### config.mk
export PLATFORM = ihp-sg13g2
export DESIGN_NAME = weight_stream_loader_flat
export DESIGN_NICKNAME = d
export VERILOG_FILES = /design/src/rtl/weight_stream_loader_if.sv /design/src/rtl/weight_stream_loader.sv /design/src/flat_wrapper.sv
export SDC_FILE = /design/constraint.sdc
export NUM_CORES = 1
export LEC_CHECK = 0
export ABC_CLOCK_PERIOD_IN_PS = 1550
export BUFFER_PORTS_ARGS = -buffer_cell sg13g2_buf_2
export CORE_MARGIN = 24
export CORE_UTILIZATION = 35
export CTS_CLUSTER_DIAMETER = 120
export DETAILED_ROUTE_END_ITERATION = 12
export PLACE_DENSITY = 0.67
export SETUP_SLACK_MARGIN = 0.3
export SLEW_MARGIN = 5
export SYNTH_ARGS = -nofsm -noshare
export SYNTH_HDL_FRONTEND = slang
export SYNTH_SLANG_ARGS = --single-unit
### constraint.sdc
create_clock -name clk -period 1.55 [get_ports clk]
set_clock_uncertainty 0.15 [all_clocks]
set_input_delay 0.0775 -clock clk [delete_from_list [all_inputs] [get_ports clk]]
set_output_delay 0.0775 -clock clk [all_outputs]
set_load 0.01 [all_outputs]
### src/rtl/weight_stream_loader_if.sv
`default_nettype none
// ============================================================================
// weight_stream_loader_if
// Stream input plus weight-memory write port of the weight stream loader.
// Revision: 1.0
// ============================================================================
interface weight_stream_loader_if;
    logic [31:0] s_data;
    logic        s_valid;
    logic        s_ready;
    logic        abort;
    logic        weight_valid;
    logic [31:0] weight_value;
    logic [31:0] config_layer_no;
    logic [31:0] config_neuron_no;
    logic        busy;
    logic        done;
    logic        error;

    modport master (
        output s_data, s_valid, abort,
        input  s_ready, weight_valid, weight_value, config_layer_no,
               config_neuron_no, busy, done, error
    );

    modport slave (
        input  s_data, s_valid, abort,
        output s_ready, weight_valid, weight_value, config_layer_no,
               config_neuron_no, busy, done, error
    );
endinterface
`default_nettype wire

### src/rtl/weight_stream_loader.sv
`default_nettype none
// ============================================================================
// weight_stream_loader
// Turns a header+payload word stream into tagged per-neuron weight writes.
// Revision: 1.0
// ============================================================================
module weight_stream_loader #(
    parameter int DATA_BITS   = 16,
    parameter int NUM_WEIGHTS = 784,
    parameter int MAX_NEURONS = 1024,
    parameter int MAX_LAYERS  = 8
) (
    input  logic                  clk,
    input  logic                  reset,
    weight_stream_loader_if.slave bus
);
    localparam int WCNT_W = (NUM_WEIGHTS > 1) ? $clog2(NUM_WEIGHTS) : 1;
    localparam logic [WCNT_W-1:0] C_WCNT_LAST = WCNT_W'(NUM_WEIGHTS - 1);

    typedef enum logic [1:0] {
        S_IDLE = 2'd0,
        S_LOAD = 2'd1,
        S_DONE = 2'd2
    } state_t;

    state_t            state_q, state_d;
    logic [WCNT_W-1:0] wcnt_q, wcnt_d;
    logic [15:0]       ncnt_q, ncnt_d;
    logic [15:0]       layer_q, layer_d;
    logic [15:0]       count_q, count_d;
    logic              wv_q, wv_d;
    logic              done_q, done_d;
    logic              err_q, err_d;
    logic [31:0]       wval_q, wval_d;
    logic [31:0]       cl_q, cl_d;
    logic [31:0]       cn_q, cn_d;

    logic              w_ready;
    logic              w_accept;
    logic              w_hdr_bad;
    logic [15:0]       w_hdr_layer;
    logic [15:0]       w_hdr_count;

    assign w_ready     = ((state_q == S_IDLE) || (state_q == S_LOAD)) && !bus.abort;
    assign w_accept    = bus.s_valid && w_ready;
    assign w_hdr_layer = bus.s_data[31:16];
    assign w_hdr_count = bus.s_data[15:0];
    assign w_hdr_bad   = (w_hdr_count == 16'd0)
                      || ({16'd0, w_hdr_count} >  $unsigned(MAX_NEURONS))
                      || ({16'd0, w_hdr_layer} >= $unsigned(MAX_LAYERS));

    always_comb begin
        state_d = state_q;
        wcnt_d  = wcnt_q;
        ncnt_d  = ncnt_q;
        layer_d = layer_q;
        count_d = count_q;
        wv_d    = 1'b0;
        done_d  = 1'b0;
        err_d   = 1'b0;
        wval_d  = wval_q;
        cl_d    = cl_q;
        cn_d    = cn_q;

        case (state_q)
            S_IDLE: begin
                if (w_accept) begin
                    if (w_hdr_bad) begin
                        err_d = 1'b1;
                    end else begin
                        layer_d = w_hdr_layer;
                        count_d = w_hdr_count;
                        wcnt_d  = '0;
                        ncnt_d  = '0;
                        state_d = S_LOAD;
                    end
                end
            end
            S_LOAD: begin
                if (bus.abort) begin
                    wcnt_d  = '0;
                    ncnt_d  = '0;
                    state_d = S_IDLE;
                end else if (w_accept) begin
                    wv_d   = 1'b1;
                    wval_d = 32'($signed(bus.s_data[DATA_BITS-1:0]));
                    cl_d   = {16'd0, layer_q};
                    cn_d   = {16'd0, ncnt_q};
                    if (wcnt_q == C_WCNT_LAST) begin
                        wcnt_d = '0;
                        // Final weight of the final neuron closes the layer.
                        if (ncnt_q == count_q - 16'd1) begin
                            ncnt_d  = '0;
                            state_d = S_DONE;
                        end else begin
                            ncnt_d = ncnt_q + 16'd1;
                        end
                    end else begin
                        wcnt_d = wcnt_q + WCNT_W'(1);
                    end
                end
            end
            S_DONE: begin
                done_d  = 1'b1;
                state_d = S_IDLE;
            end
            default: begin
                state_d = S_IDLE;
            end
        endcase
    end

    always_ff @(posedge clk or negedge reset) begin
        if (!reset) begin
            state_q <= S_IDLE;
            wcnt_q  <= '0;
            ncnt_q  <= '0;
            layer_q <= '0;
            count_q <= '0;
            wv_q    <= 1'b0;
            done_q  <= 1'b0;
            err_q   <= 1'b0;
            wval_q  <= '0;
            cl_q    <= '0;
            cn_q    <= '0;
        end else begin
            state_q <= state_d;
            wcnt_q  <= wcnt_d;
            ncnt_q  <= ncnt_d;
            layer_q <= layer_d;
            count_q <= count_d;
            wv_q    <= wv_d;
            done_q  <= done_d;
            err_q   <= err_d;
            wval_q  <= wval_d;
            cl_q    <= cl_d;
            cn_q    <= cn_d;
        end
    end

    assign bus.s_ready          = w_ready;
    assign bus.weight_valid     = wv_q;
    assign bus.weight_value     = wval_q;
    assign bus.config_layer_no  = cl_q;
    assign bus.config_neuron_no = cn_q;
    assign bus.busy             = (state_q == S_LOAD) || (state_q == S_DONE);
    assign bus.done             = done_q;
    assign bus.error            = err_q;
endmodule
`default_nettype wire

### src/flat_wrapper.sv
// flat-port wrapper written by rule: the top's interface ports become plain ports
module weight_stream_loader_flat 
#(
    parameter int DATA_BITS   = 16,
    parameter int NUM_WEIGHTS = 784,
    parameter int MAX_NEURONS = 1024,
    parameter int MAX_LAYERS  = 8
)
  (clk, reset, bus_s_data, bus_s_valid, bus_abort, bus_s_ready, bus_weight_valid, bus_weight_value, bus_config_layer_no, bus_config_neuron_no, bus_busy, bus_done, bus_error);
  weight_stream_loader_if bus_i ();
  input  logic clk;
  input  logic reset;
  input wire logic [$bits(bus_i.s_data)-1:0] bus_s_data;
  input wire logic [$bits(bus_i.s_valid)-1:0] bus_s_valid;
  input wire logic [$bits(bus_i.abort)-1:0] bus_abort;
  output wire logic [$bits(bus_i.s_ready)-1:0] bus_s_ready;
  output wire logic [$bits(bus_i.weight_valid)-1:0] bus_weight_valid;
  output wire logic [$bits(bus_i.weight_value)-1:0] bus_weight_value;
  output wire logic [$bits(bus_i.config_layer_no)-1:0] bus_config_layer_no;
  output wire logic [$bits(bus_i.config_neuron_no)-1:0] bus_config_neuron_no;
  output wire logic [$bits(bus_i.busy)-1:0] bus_busy;
  output wire logic [$bits(bus_i.done)-1:0] bus_done;
  output wire logic [$bits(bus_i.error)-1:0] bus_error;
  assign bus_i.s_data = bus_s_data;
  assign bus_i.s_valid = bus_s_valid;
  assign bus_i.abort = bus_abort;
  assign bus_s_ready = bus_i.s_ready;
  assign bus_weight_valid = bus_i.weight_valid;
  assign bus_weight_value = bus_i.weight_value;
  assign bus_config_layer_no = bus_i.config_layer_no;
  assign bus_config_neuron_no = bus_i.config_neuron_no;
  assign bus_busy = bus_i.busy;
  assign bus_done = bus_i.done;
  assign bus_error = bus_i.error;
  weight_stream_loader #(.DATA_BITS(DATA_BITS), .NUM_WEIGHTS(NUM_WEIGHTS), .MAX_NEURONS(MAX_NEURONS), .MAX_LAYERS(MAX_LAYERS)) u_core (.clk(clk), .reset(reset), .bus(bus_i));
endmodule
==> qor.txt, run 1 <==
Setup violations, final: 18
Hold Crit Class: primary input to asynchronous set/reset pin
CTS tree: done
Metal3 WL: 8.88 mm
Row count: 44
Vias/cell: 6.07
PortBufs: 104
GRT Total Usage: 6.38%
Max-fanout violation count: 1
Commonest cells post-synth: dfrbpq_1 (111), buf_1 (80), mux2_1 (59)
Crit path kind: flop to flop
DP Worst Slack: -163 ps
CTS H-tree depth: 4
Static Leak: 1020 nW
Slowest stage delay, CP: 230 ps
TritonCTS Sinks: 111
Period utilization: 110%
Post-Syn Instances: 559
CP cell instances: nor4_2, buf_1, nand3_1, xnor2_1, a221oi_1, a21oi_2, buf_2, a21o_1, a22oi_1
RSZ-0062 raised after global routing: yes
Critical Path AT: 1720 ps
Metal4 wire length: 970 um
Post-DP HPWL: 17.9 mm
Hold violation count in the final report: 0
Synth cell types: 34
Area Overhead vs Synth: 36.8%
Outcome: finished, violations left
Later-pin clock latency in the skew report: 310 ps
Fmax: 587 MHz
Initial antenna violation count: 0
WL/cell: 30.1 um
Crit path max fanout: 6
Footprint of the multi-input gates: 4060 um2
Final RePlAce weighted congestion: 0.535
Most repeated cell in the gate-level netlist after synthesis: dfrbpq_1
# fillers: 1560
Worst reg2reg path startpoint: u_core.count_q[3]$_DFFE_PN0P_
Final Instance Area: 13900 um2
Depth of the worst register-to-register path: 9
Ant diodes: 0
Family with the most delay on the worst path: compound AO/OA/AOI/OAI gates
Critical path startpoint category: flop
CP Capture Type: flop
Storage element area: 5440 um2
1st-pass router iterations: 4
Internal reg-to-reg setup slack: -150 ps
Yosys warns: 1
Netlist Area Pre-Place: 10200 um2
Slew @ Worst Pin: 227 ps
Well tap count: 0
Clk buf depth: 2
Power density over the cells: 458 nW/um2
Top-Level Pins: 137
Max-Slew Margin vs Limit: 90.9%
Max_cap viols: 0
Sequential fraction of the synthesis area: 53.3%
Crit path time final: 1700 ps
Starting density of the core: 36.0%
Share of layout cells above drive strength 1: 27.2%
Residual DRC: 0
Top-area cell type share of the netlist area: 53.3%
Critical-path top delay cell: nor4_2
Die width: 219 um
Worst VDD drop: 8050 uV
Routed WL: 23.9 mm
Clk root buf: buf_8
Synthesized area per cell: 18.2 um2
Vias in the first global route: 4871
Top FF cell, synth: dfrbpq_1
Synth area leaders: dfrbpq_1 (53%), mux2_1 (11%), buf_1 (5.7%)
Yosys top cell by area: dfrbpq_1
Synth Register Bits: 111
Largest net degree at the start of global routing: 17
Final Max Slew Viols: 0
Nets: 830
Setup WS post-layout: -153 ps
R2r endpoint: u_core.ncnt_q[5]$_DFFE_PN0P_
Placed Area: 11700 um2
Failing checks: fanout limit, setup timing
WP buf/inv: 2
Gr ovfl total: 0
Die height: 219 um
Total CTS buffers: 17
Routed length on Metal2: 14.0 mm
Antenna viol nets, final: 0
Vias: 4812
Clk slew on worst S/H paths: 30 ps
Drt initial violations: 265
Worst EP required: 1560 ps
Wire length of the first global-routing pass: 34.8 mm
Die area: 47800 um2
Area of the core: 28300 um2
power breakdown:
group / switching [mW] / internal (mW) / total, mW
clock: 0.781 / 1.55 / 2.33
combinational: 0.102 / 0.0706 / 0.172
sequential: 0.00138 / 3.88 / 3.88
area by class of cell:
cell class | instances | share of cell area, %
clock buffers | 17 | 5.37
clock inverters | 1 | 0.0390
inverters | 14 | 0.586
multi-input cells | 340 | 29.2
flip-flops and latches | 111 | 39.0
tie cells | 32 | 1.67
repair buffers | 278 | 24.1
routing by layer:
| layer | part of all wire [%] | vias up | track usage (%) |
|---|---|---|---|
| Metal5 | 0.11 | - | 0 |
| Metal4 | 4.1 | 3 | 0.156 |
| Metal3 | 37 | 162 | 9.03 |
| Metal2 | 59 | 2207 | 17.3 |
| Metal1 | - | 2440 | - |
cells by family (layout without fill, tap and decap cells):
family,Yosys count,in the layout,share of synthesized area (%)
AND/OR/NAND/NOR,190,190,17.4
flip-flops,111,111,53.3
multiplexers,60,60,10.7
other,1,32,0.0712
XOR/XNOR,14,14,1.99
AO/OA/AOI/OAI,76,76,7.95
buffers and inverters,107,310,8.49
registers in the layout (all words and copies together) (netlist names):
name	count
u_core.layer_q	16
u_core.count_q	16
u_core.wcnt_q	10
u_core.bus.config_layer_no	16
u_core.bus.done	1
u_core.bus.weight_valid	1
u_core.state_q	2
u_core.bus.weight_value	16
u_core.ncnt_q	16
u_core.bus.config_neuron_no	16
u_core.bus.error	1
layout by cell type, fill, tap and decap left out, drive strengths merged, types with 6 or more instances in the layout:
| cell | Yosys | routed |
|---|---|---|
| buf | 93 | 275 |
| a22oi | 18 | 18 |
| nor2b | 6 | 6 |
| dfrbpq | 111 | 111 |
| nand3 | 37 | 37 |
| a21o | 20 | 20 |
| nor4 | 20 | 20 |
| xnor2 | 6 | 6 |
| xor2 | 8 | 8 |
| inv | 14 | 15 |
| o21ai | 26 | 26 |
| mux2 | 60 | 60 |
| dlygate4sd3 | 0 | 20 |
| nand2b | 7 | 7 |
| a21oi | 10 | 10 |
| nand4 | 12 | 12 |
| nand2 | 26 | 26 |
| nor2 | 18 | 18 |
| tielo | 1 | 32 |
| and2 | 29 | 29 |
| nor3 | 21 | 21 |
worst reg2reg max path, stage by stage, from the launching register on:
cell and delay [ps]:
dfrbpq_1 180, nor4_2 230, buf_1 130, nand3_1 130
xnor2_1 130, a221oi_1 190, a21oi_2 100, buf_2 130
a21o_1 110, a22oi_1 80
metrics by stage:
step | instances | setup TNS (ps) | total power [mW] | util (%) | hold slack (ps)
2_1_floorplan | 590 | -63.9 | 3.96 | - | 24.5
3_3_place_gp | 725 | -1650 | 4.04 | 41.4 | 113
3_5_place_dp | 725 | -3570 | 4.04 | 41.4 | 114
4_1_cts | 779 | -1830 | 6.41 | 46.2 | -123
5_1_grt | 793 | -4850 | 6.54 | 49.2 | 12.4
6_report | 793 | -2280 | 6.38 | 49.2 | 14.4
what timing repair did:
action	4_1_cts	5_1_grt
setup endpoints to repair	92	91
endpoints found under the hold margin	34	11
setup buffers	17	13
gates resized for setup	31	70
pin swaps	14	12
hold buffers	19	6
how the worst max path moves through the flow:
| stage | endpoint | depth (start not counted) | startpoint | slack (ps) |
|---|---|---|---|---|
| 2_1_floorplan | u_core.ncnt_q[13]$_DFFE_PN0P_ | 11 | u_core.count_q[1]$_DFFE_PN0P_ | -7 |
| 3_3_place_gp | u_core.count_q[6]$_DFFE_PN0P_ | 9 | bus_s_data[4] | -80 |
| 3_5_place_dp | u_core.ncnt_q[5]$_DFFE_PN0P_ | 9 | u_core.count_q[3]$_DFFE_PN0P_ | -160 |
| 4_1_cts | u_core.state_q[0]$_DFFE_PN0P_ | 10 | u_core.count_q[1]$_DFFE_PN0P_ | -130 |
| 5_1_grt | u_core.ncnt_q[12]$_DFFE_PN0P_ | 9 | u_core.count_q[3]$_DFFE_PN0P_ | -310 |
| 6_report | u_core.ncnt_q[5]$_DFFE_PN0P_ | 9 | u_core.count_q[3]$_DFFE_PN0P_ | -150 |
Power figures use the tool's default switching activity.
==> run 2: changes to the inputs <==
PLACE_DENSITY = 0.59   (was 0.67)
==> qor.txt, run 2 (synthesis gave the netlist of run 1 again) <==
Critical path startpoint category: flop
CTS H-tree depth: 4
Residual DRC: 0
Hold Crit Class: primary input to flop
Max-fanout violation count: 1
Starting density of the core: 36.0%
Row count: 44
Slew @ Worst Pin: 272 ps
Vias in the first global route: 4936
Hold violation count in the final report: 0
CTS tree: done
Clk buf depth: 2
Later-pin clock latency in the skew report: 300 ps
Max-Slew Margin vs Limit: 89.1%
Storage element area: 5450 um2
Depth of the worst register-to-register path: 9
Crit path max fanout: 6
Critical Path AT: 1690 ps
Internal reg-to-reg setup slack: -110 ps
WL/cell: 28.9 um
Drt initial violations: 198
Ant diodes: 0
Setup violations, final: 18
Worst VDD drop: 8880 uV
Max_cap viols: 0
R2r endpoint: u_core.ncnt_q[7]$_DFFE_PN0P_
Failing checks: fanout limit, setup timing
Worst EP required: 1580 ps
Nets: 845
Setup WS post-layout: -109 ps
Crit path kind: flop to flop
Share of layout cells above drive strength 1: 25.9%
DR top layer: Metal5
CP Capture Type: flop
Gr ovfl total: 0
Routed length on Metal2: 13.1 mm
DP Worst Slack: -167 ps
TritonCTS Sinks: 111
Footprint of the multi-input gates: 4060 um2
Power density over the cells: 469 nW/um2
Metal4 wire length: 814 um
Vias/cell: 5.86
Outcome: finished, violations left
Initial antenna violation count: 0
# fillers: 1626
Crit path time final: 1660 ps
Routed WL: 23.4 mm
Die area: 47800 um2
Clk root buf: buf_8
Antenna viol nets, final: 0
Final RePlAce weighted congestion: 0.533
PortBufs: 104
Setup TNS: -1640 ps
Wire length of the first global-routing pass: 35.3 mm
Hold depth: 6
Period utilization: 107%
Area of the core: 28300 um2
Most common cell after layout, fill and taps aside: buf_2
1st-pass router iterations: 4
Metal3 WL: 9.39 mm
Die width: 219 um
Well tap count: 0
GRT Total Usage: 6.46%
Static Leak: 1020 nW
Leading cell types in the layout, fill and taps excluded: buf_2 (122), buf_1 (116), dfrbpq_1 (105)
Clk slew on worst S/H paths: 30 ps
Top-Level Pins: 137
Largest net degree at the start of global routing: 17
Area Overhead vs Synth: 33.8%
Post-DP HPWL: 18.2 mm
Final Max Slew Viols: 0
Hold endpoint: u_core.bus.error$_DFF_PN0_
Hold_sp: bus_abort
CP Launch Point: u_core.count_q[1]$_DFFE_PN0P_
Total power: 6.40 mW
Total CTS buffers: 17
Worst reg2reg path startpoint: u_core.count_q[1]$_DFFE_PN0P_
RSZ-0062 raised after global routing: yes
Fmax: 603 MHz
Vias: 4738
Die height: 219 um
run 2: cell type report:
cell class | instances | area share, %
clock buffers | 17 | 5.49
multi-input cells | 340 | 29.8
clock inverters | 1 | 0.0399
flip-flops and latches | 111 | 39.9
tie cells | 32 | 1.70
repair buffers | 293 | 22.5
inverters | 14 | 0.599
run 2: report_power, final:
part / switching [mW] / internal (mW) / total, mW
sequential: 0.00118 / 3.88 / 3.88
combinational: 0.101 / 0.0832 / 0.185
clock: 0.791 / 1.55 / 2.34
total: 0.894 / 5.51 / 6.40
run 2: worst max path at each step:
stage                                    end  slack [ps]
5_1_grt        u_core.state_q[1]$_DFFE_PN0P_        -200
3_3_place_gp    u_core.ncnt_q[5]$_DFFE_PN0P_        -100
6_report        u_core.ncnt_q[7]$_DFFE_PN0P_        -110
4_1_cts         u_core.ncnt_q[5]$_DFFE_PN0P_        -100
3_5_place_dp    u_core.ncnt_q[5]$_DFFE_PN0P_        -170
2_1_floorplan  u_core.ncnt_q[13]$_DFFE_PN0P_          -7
run 2: what timing repair did:
item / CTS / global route
hold endpoints to repair: 39 / 5
resized for setup: 28 / 41
setup endpoints to repair: 85 / 80
pin swaps: 14 / 23
setup buffers: 21 / 17
hold buffers: 22 / 5
run 2: worst max-delay path: stages (launching register included):
cell      delay, ps
dfrbpq_2        190
nor4_2          180
buf_2           120
buf_2            90
nand3_1         100
mux2_1          160
and4_2          220
buf_4           130
a22oi_1          80
a21o_1          110
run 2: layer usage:
layer / global-route usage, % / vias to the layer above
Metal5: 0 / -
Metal2: 16.9 / 2121
Metal4: 0.138 / 4
Metal1: - / 2471
Metal3: 9.63 / 142
run 2: metrics by stage:
step / hold WS, ps / instances / instance area (um2) / util, %
after floorplan: 24.5 / 590 / 10600 / -
after global placement: 114 / 729 / 11700 / 41.4
after detailed placement: 116 / 729 / 11700 / 41.4
after CTS: -37.3 / 790 / 13100 / 46.4
after global routing: 10.6 / 808 / 13600 / 48.1
final: 10.0 / 808 / 13600 / 48.1
==> run 3: changes to the inputs <==
ABC_AREA = 1   (was default)
CELL_PAD_IN_SITES_DETAIL_PLACEMENT = 2   (was default)
CELL_PAD_IN_SITES_GLOBAL_PLACEMENT = 2   (was default)
CORE_UTILIZATION = 31   (was 35)
PLACE_DENSITY = 0.78   (was 0.59)
==> qor.txt, run 3 <==
Vias/cell: 5.85
Static Leak: 1020 nW
Hold violation count in the final report: 0
GRT Total Usage: 8.47%
Placed cells: 802
Max_cap viols: 0
RSZ-0062 raised after global routing: yes
Total CTS buffers: 17
CP Capture Type: flop
Depth of the worst register-to-register path: 17
Synth area leaders: dfrbpq_1 (57%), nor2_1 (6.9%), nand2_1 (5.2%)
Hold Crit Class: flop to flop
Yosys top cell by area: dfrbpq_1
Setup violations, final: 44
Sequential fraction of the synthesis area: 57.2%
Post-DP HPWL: 19.6 mm
# fillers: 1816
WL/cell: 38.1 um
Crit path max fanout: 6
WP buf/inv: 3
Final Max Slew Viols: 0
Die width: 223 um
Fmax: 420 MHz
Placed Area: 11400 um2
PortBufs: 104
Post-Syn Instances: 583
Outcome: finished, violations left
Top FF cell, synth: dfrbpq_1
Critical path depth: 17
Row count: 45
Worst VDD drop: 13500 uV
Synth cell types: 30
CTS tree: done
Well tap count: 0
Final Instance Area: 15400 um2
Setup WS post-layout: -831 ps
Top-Level Pins: 137
Worst reg2reg path startpoint: u_core.count_q[1]$_DFFE_PN0P_
Most common cell after layout, fill and taps aside: buf_1
Synth Register Bits: 111
Setup TNS: -17320 ps
Ant diodes: 0
Period utilization: 154%
Drt initial violations: 379
Synthesized area per cell: 16.3 um2
Clk root buf: buf_8
Vias in the first global route: 5698
Largest net degree at the start of global routing: 17
Hold WS: 139 ps
Critical-path top delay cell: dfrbpq_2
Starting density of the core: 32.0%
Commonest cells post-synth: dfrbpq_1 (111), nor2_1 (90), inv_1 (69)
Area of the core: 29700 um2
Final cell count without fillers: 964
Crit path to: u_core.ncnt_q[9]$_DFFE_PN0P_
CTS H-tree depth: 4
Top-area cell type share of the netlist area: 57.2%
CP cell instances: nor2_2, nand3_1, nor3_2, nand3_1, buf_2, nor2_2, nor2_1, nor2_2, xnor2_1, nor2_1, nand3_1, nor2b_2, nand3_1, buf_2, a21oi_2, buf_8, nor2_2
Slowest stage delay, CP: 190 ps
Clk buf depth: 2
Slew @ Worst Pin: 279 ps
Die height: 223 um
Final Util: 52.0%
Share of layout cells above drive strength 1: 39.1%
Leading cell types in the layout, fill and taps excluded: buf_1 (184), buf_2 (135), dfrbpq_1 (105)
1st-pass router iterations: 5
Clk slew on worst S/H paths: 30 ps
Wire length of the first global-routing pass: 46.6 mm
Later-pin clock latency in the skew report: 310 ps
Area Overhead vs Synth: 62.4%
Worst EP required: 1590 ps
Antenna viol nets, final: 0
Failing checks: fanout limit, setup timing
Gr ovfl total: 0
Family with the most delay on the worst path: simple AND/OR/NAND/NOR gates
Final RePlAce weighted congestion: 0.541
Routed WL: 36.7 mm
Critical Path AT: 2420 ps
Max-Slew Margin vs Limit: 88.9%
Netlist Area Pre-Place: 9510 um2
Most repeated cell in the gate-level netlist after synthesis: dfrbpq_1
DP Worst Slack: -614 ps
Crit path kind: flop to flop
Internal reg-to-reg setup slack: -830 ps
TritonCTS Sinks: 111
R2r endpoint: u_core.ncnt_q[9]$_DFFE_PN0P_
Nets: 987
Critical path startpoint category: flop
Yosys warns: 1
Crit path time final: 2380 ps
CP Launch Point: u_core.count_q[1]$_DFFE_PN0P_
Power density over the cells: 583 nW/um2
Residual DRC: 0
Initial antenna violation count: 0
Total power: 9.00 mW
Vias: 5637
Die area: 49800 um2
Max-fanout violation count: 1
==> run 3: cell types whose count changed in the layout (fill, tap and decap cells not counted), moves of 20 or more <==
| cell | previous run | this run |
|---|---|---|
| nand3_1 | 37 | 15 |
| a21oi_2 | 4 | 33 |
| nand2_1 | 22 | 50 |
| buf_16 | 20 | 43 |
| nor2_2 | 2 | 79 |
| a21o_1 | 20 | 0 |
| and2_1 | 26 | 0 |
| xnor2_1 | 6 | 27 |
| mux2_1 | 59 | 17 |
| buf_1 | 116 | 184 |
| inv_1 | 14 | 57 |
==> run 3: worst min-delay path by stage <==
stage,slack [ps],to,cells after the start,from
after floorplan,20,u_core.bus.config_layer_no[0]$_DFFE_PN0P_,0,reset
after global placement,110,u_core.layer_q[7]$_DFFE_PN0P_,2,u_core.layer_q[7]$_DFFE_PN0P_
after detailed placement,120,u_core.layer_q[7]$_DFFE_PN0P_,2,u_core.layer_q[7]$_DFFE_PN0P_
after CTS,20,u_core.wcnt_q[1]$_DFFE_PN0P_,6,bus_s_valid
after global routing,160,u_core.count_q[10]$_DFFE_PN0P_,5,bus_s_data[10]
final,140,u_core.count_q[15]$_DFFE_PN0P_,1,u_core.count_q[15]$_DFFE_PN0P_
==> run 3: kinds of logic after synthesis <==
kind of cell              synth area share (%)
AOI/OAI and AO/OA                         6.77
muxes                                     3.45
buffers and inverters                     9.35
xor gates and xnor gates                  4.58
other                                   0.0763
DFF                                       57.2
and+or+nand+nor                           18.6
==> run 3: final cells by class <==
class	count	area [um2]	share of cell area, %
clock inverters	1	5.44	0.0352
repair buffers	383	4700	30.5
inverters	71	481	3.11
flip-flops and latches	111	5450	35.3
multi-input cells	335	3720	24.1
clock buffers	31	851	5.51
tie cells	32	232	1.50
==> run 3: power breakdown <==
| part | internal, mW | switching [mW] | total, mW |
|---|---|---|---|
| clock network | 1.65 | 0.932 | 2.58 |
| logic | 0.823 | 0.888 | 1.71 |
| registers | 4.47 | 0.240 | 4.71 |
| total | 6.94 | 2.06 | 9.00 |
==> run 3: layer usage <==
layer	GRT usage [%]	up-vias	routed length (um)
Metal2	24.6	2829	22300
Metal3	10.8	191	12700
Metal4	0.0626	0	1760
Metal5	0	-	0
Metal1	-	2617	-
==> run 3: timing repair <==
action                                 CTS  global route
setup endpoints to repair              107           109
setup buffers                           77            32
pin swaps                               31            40
hold buffers                            21             0
gates resized for setup                108           186
endpoints found under the hold margin   33             0
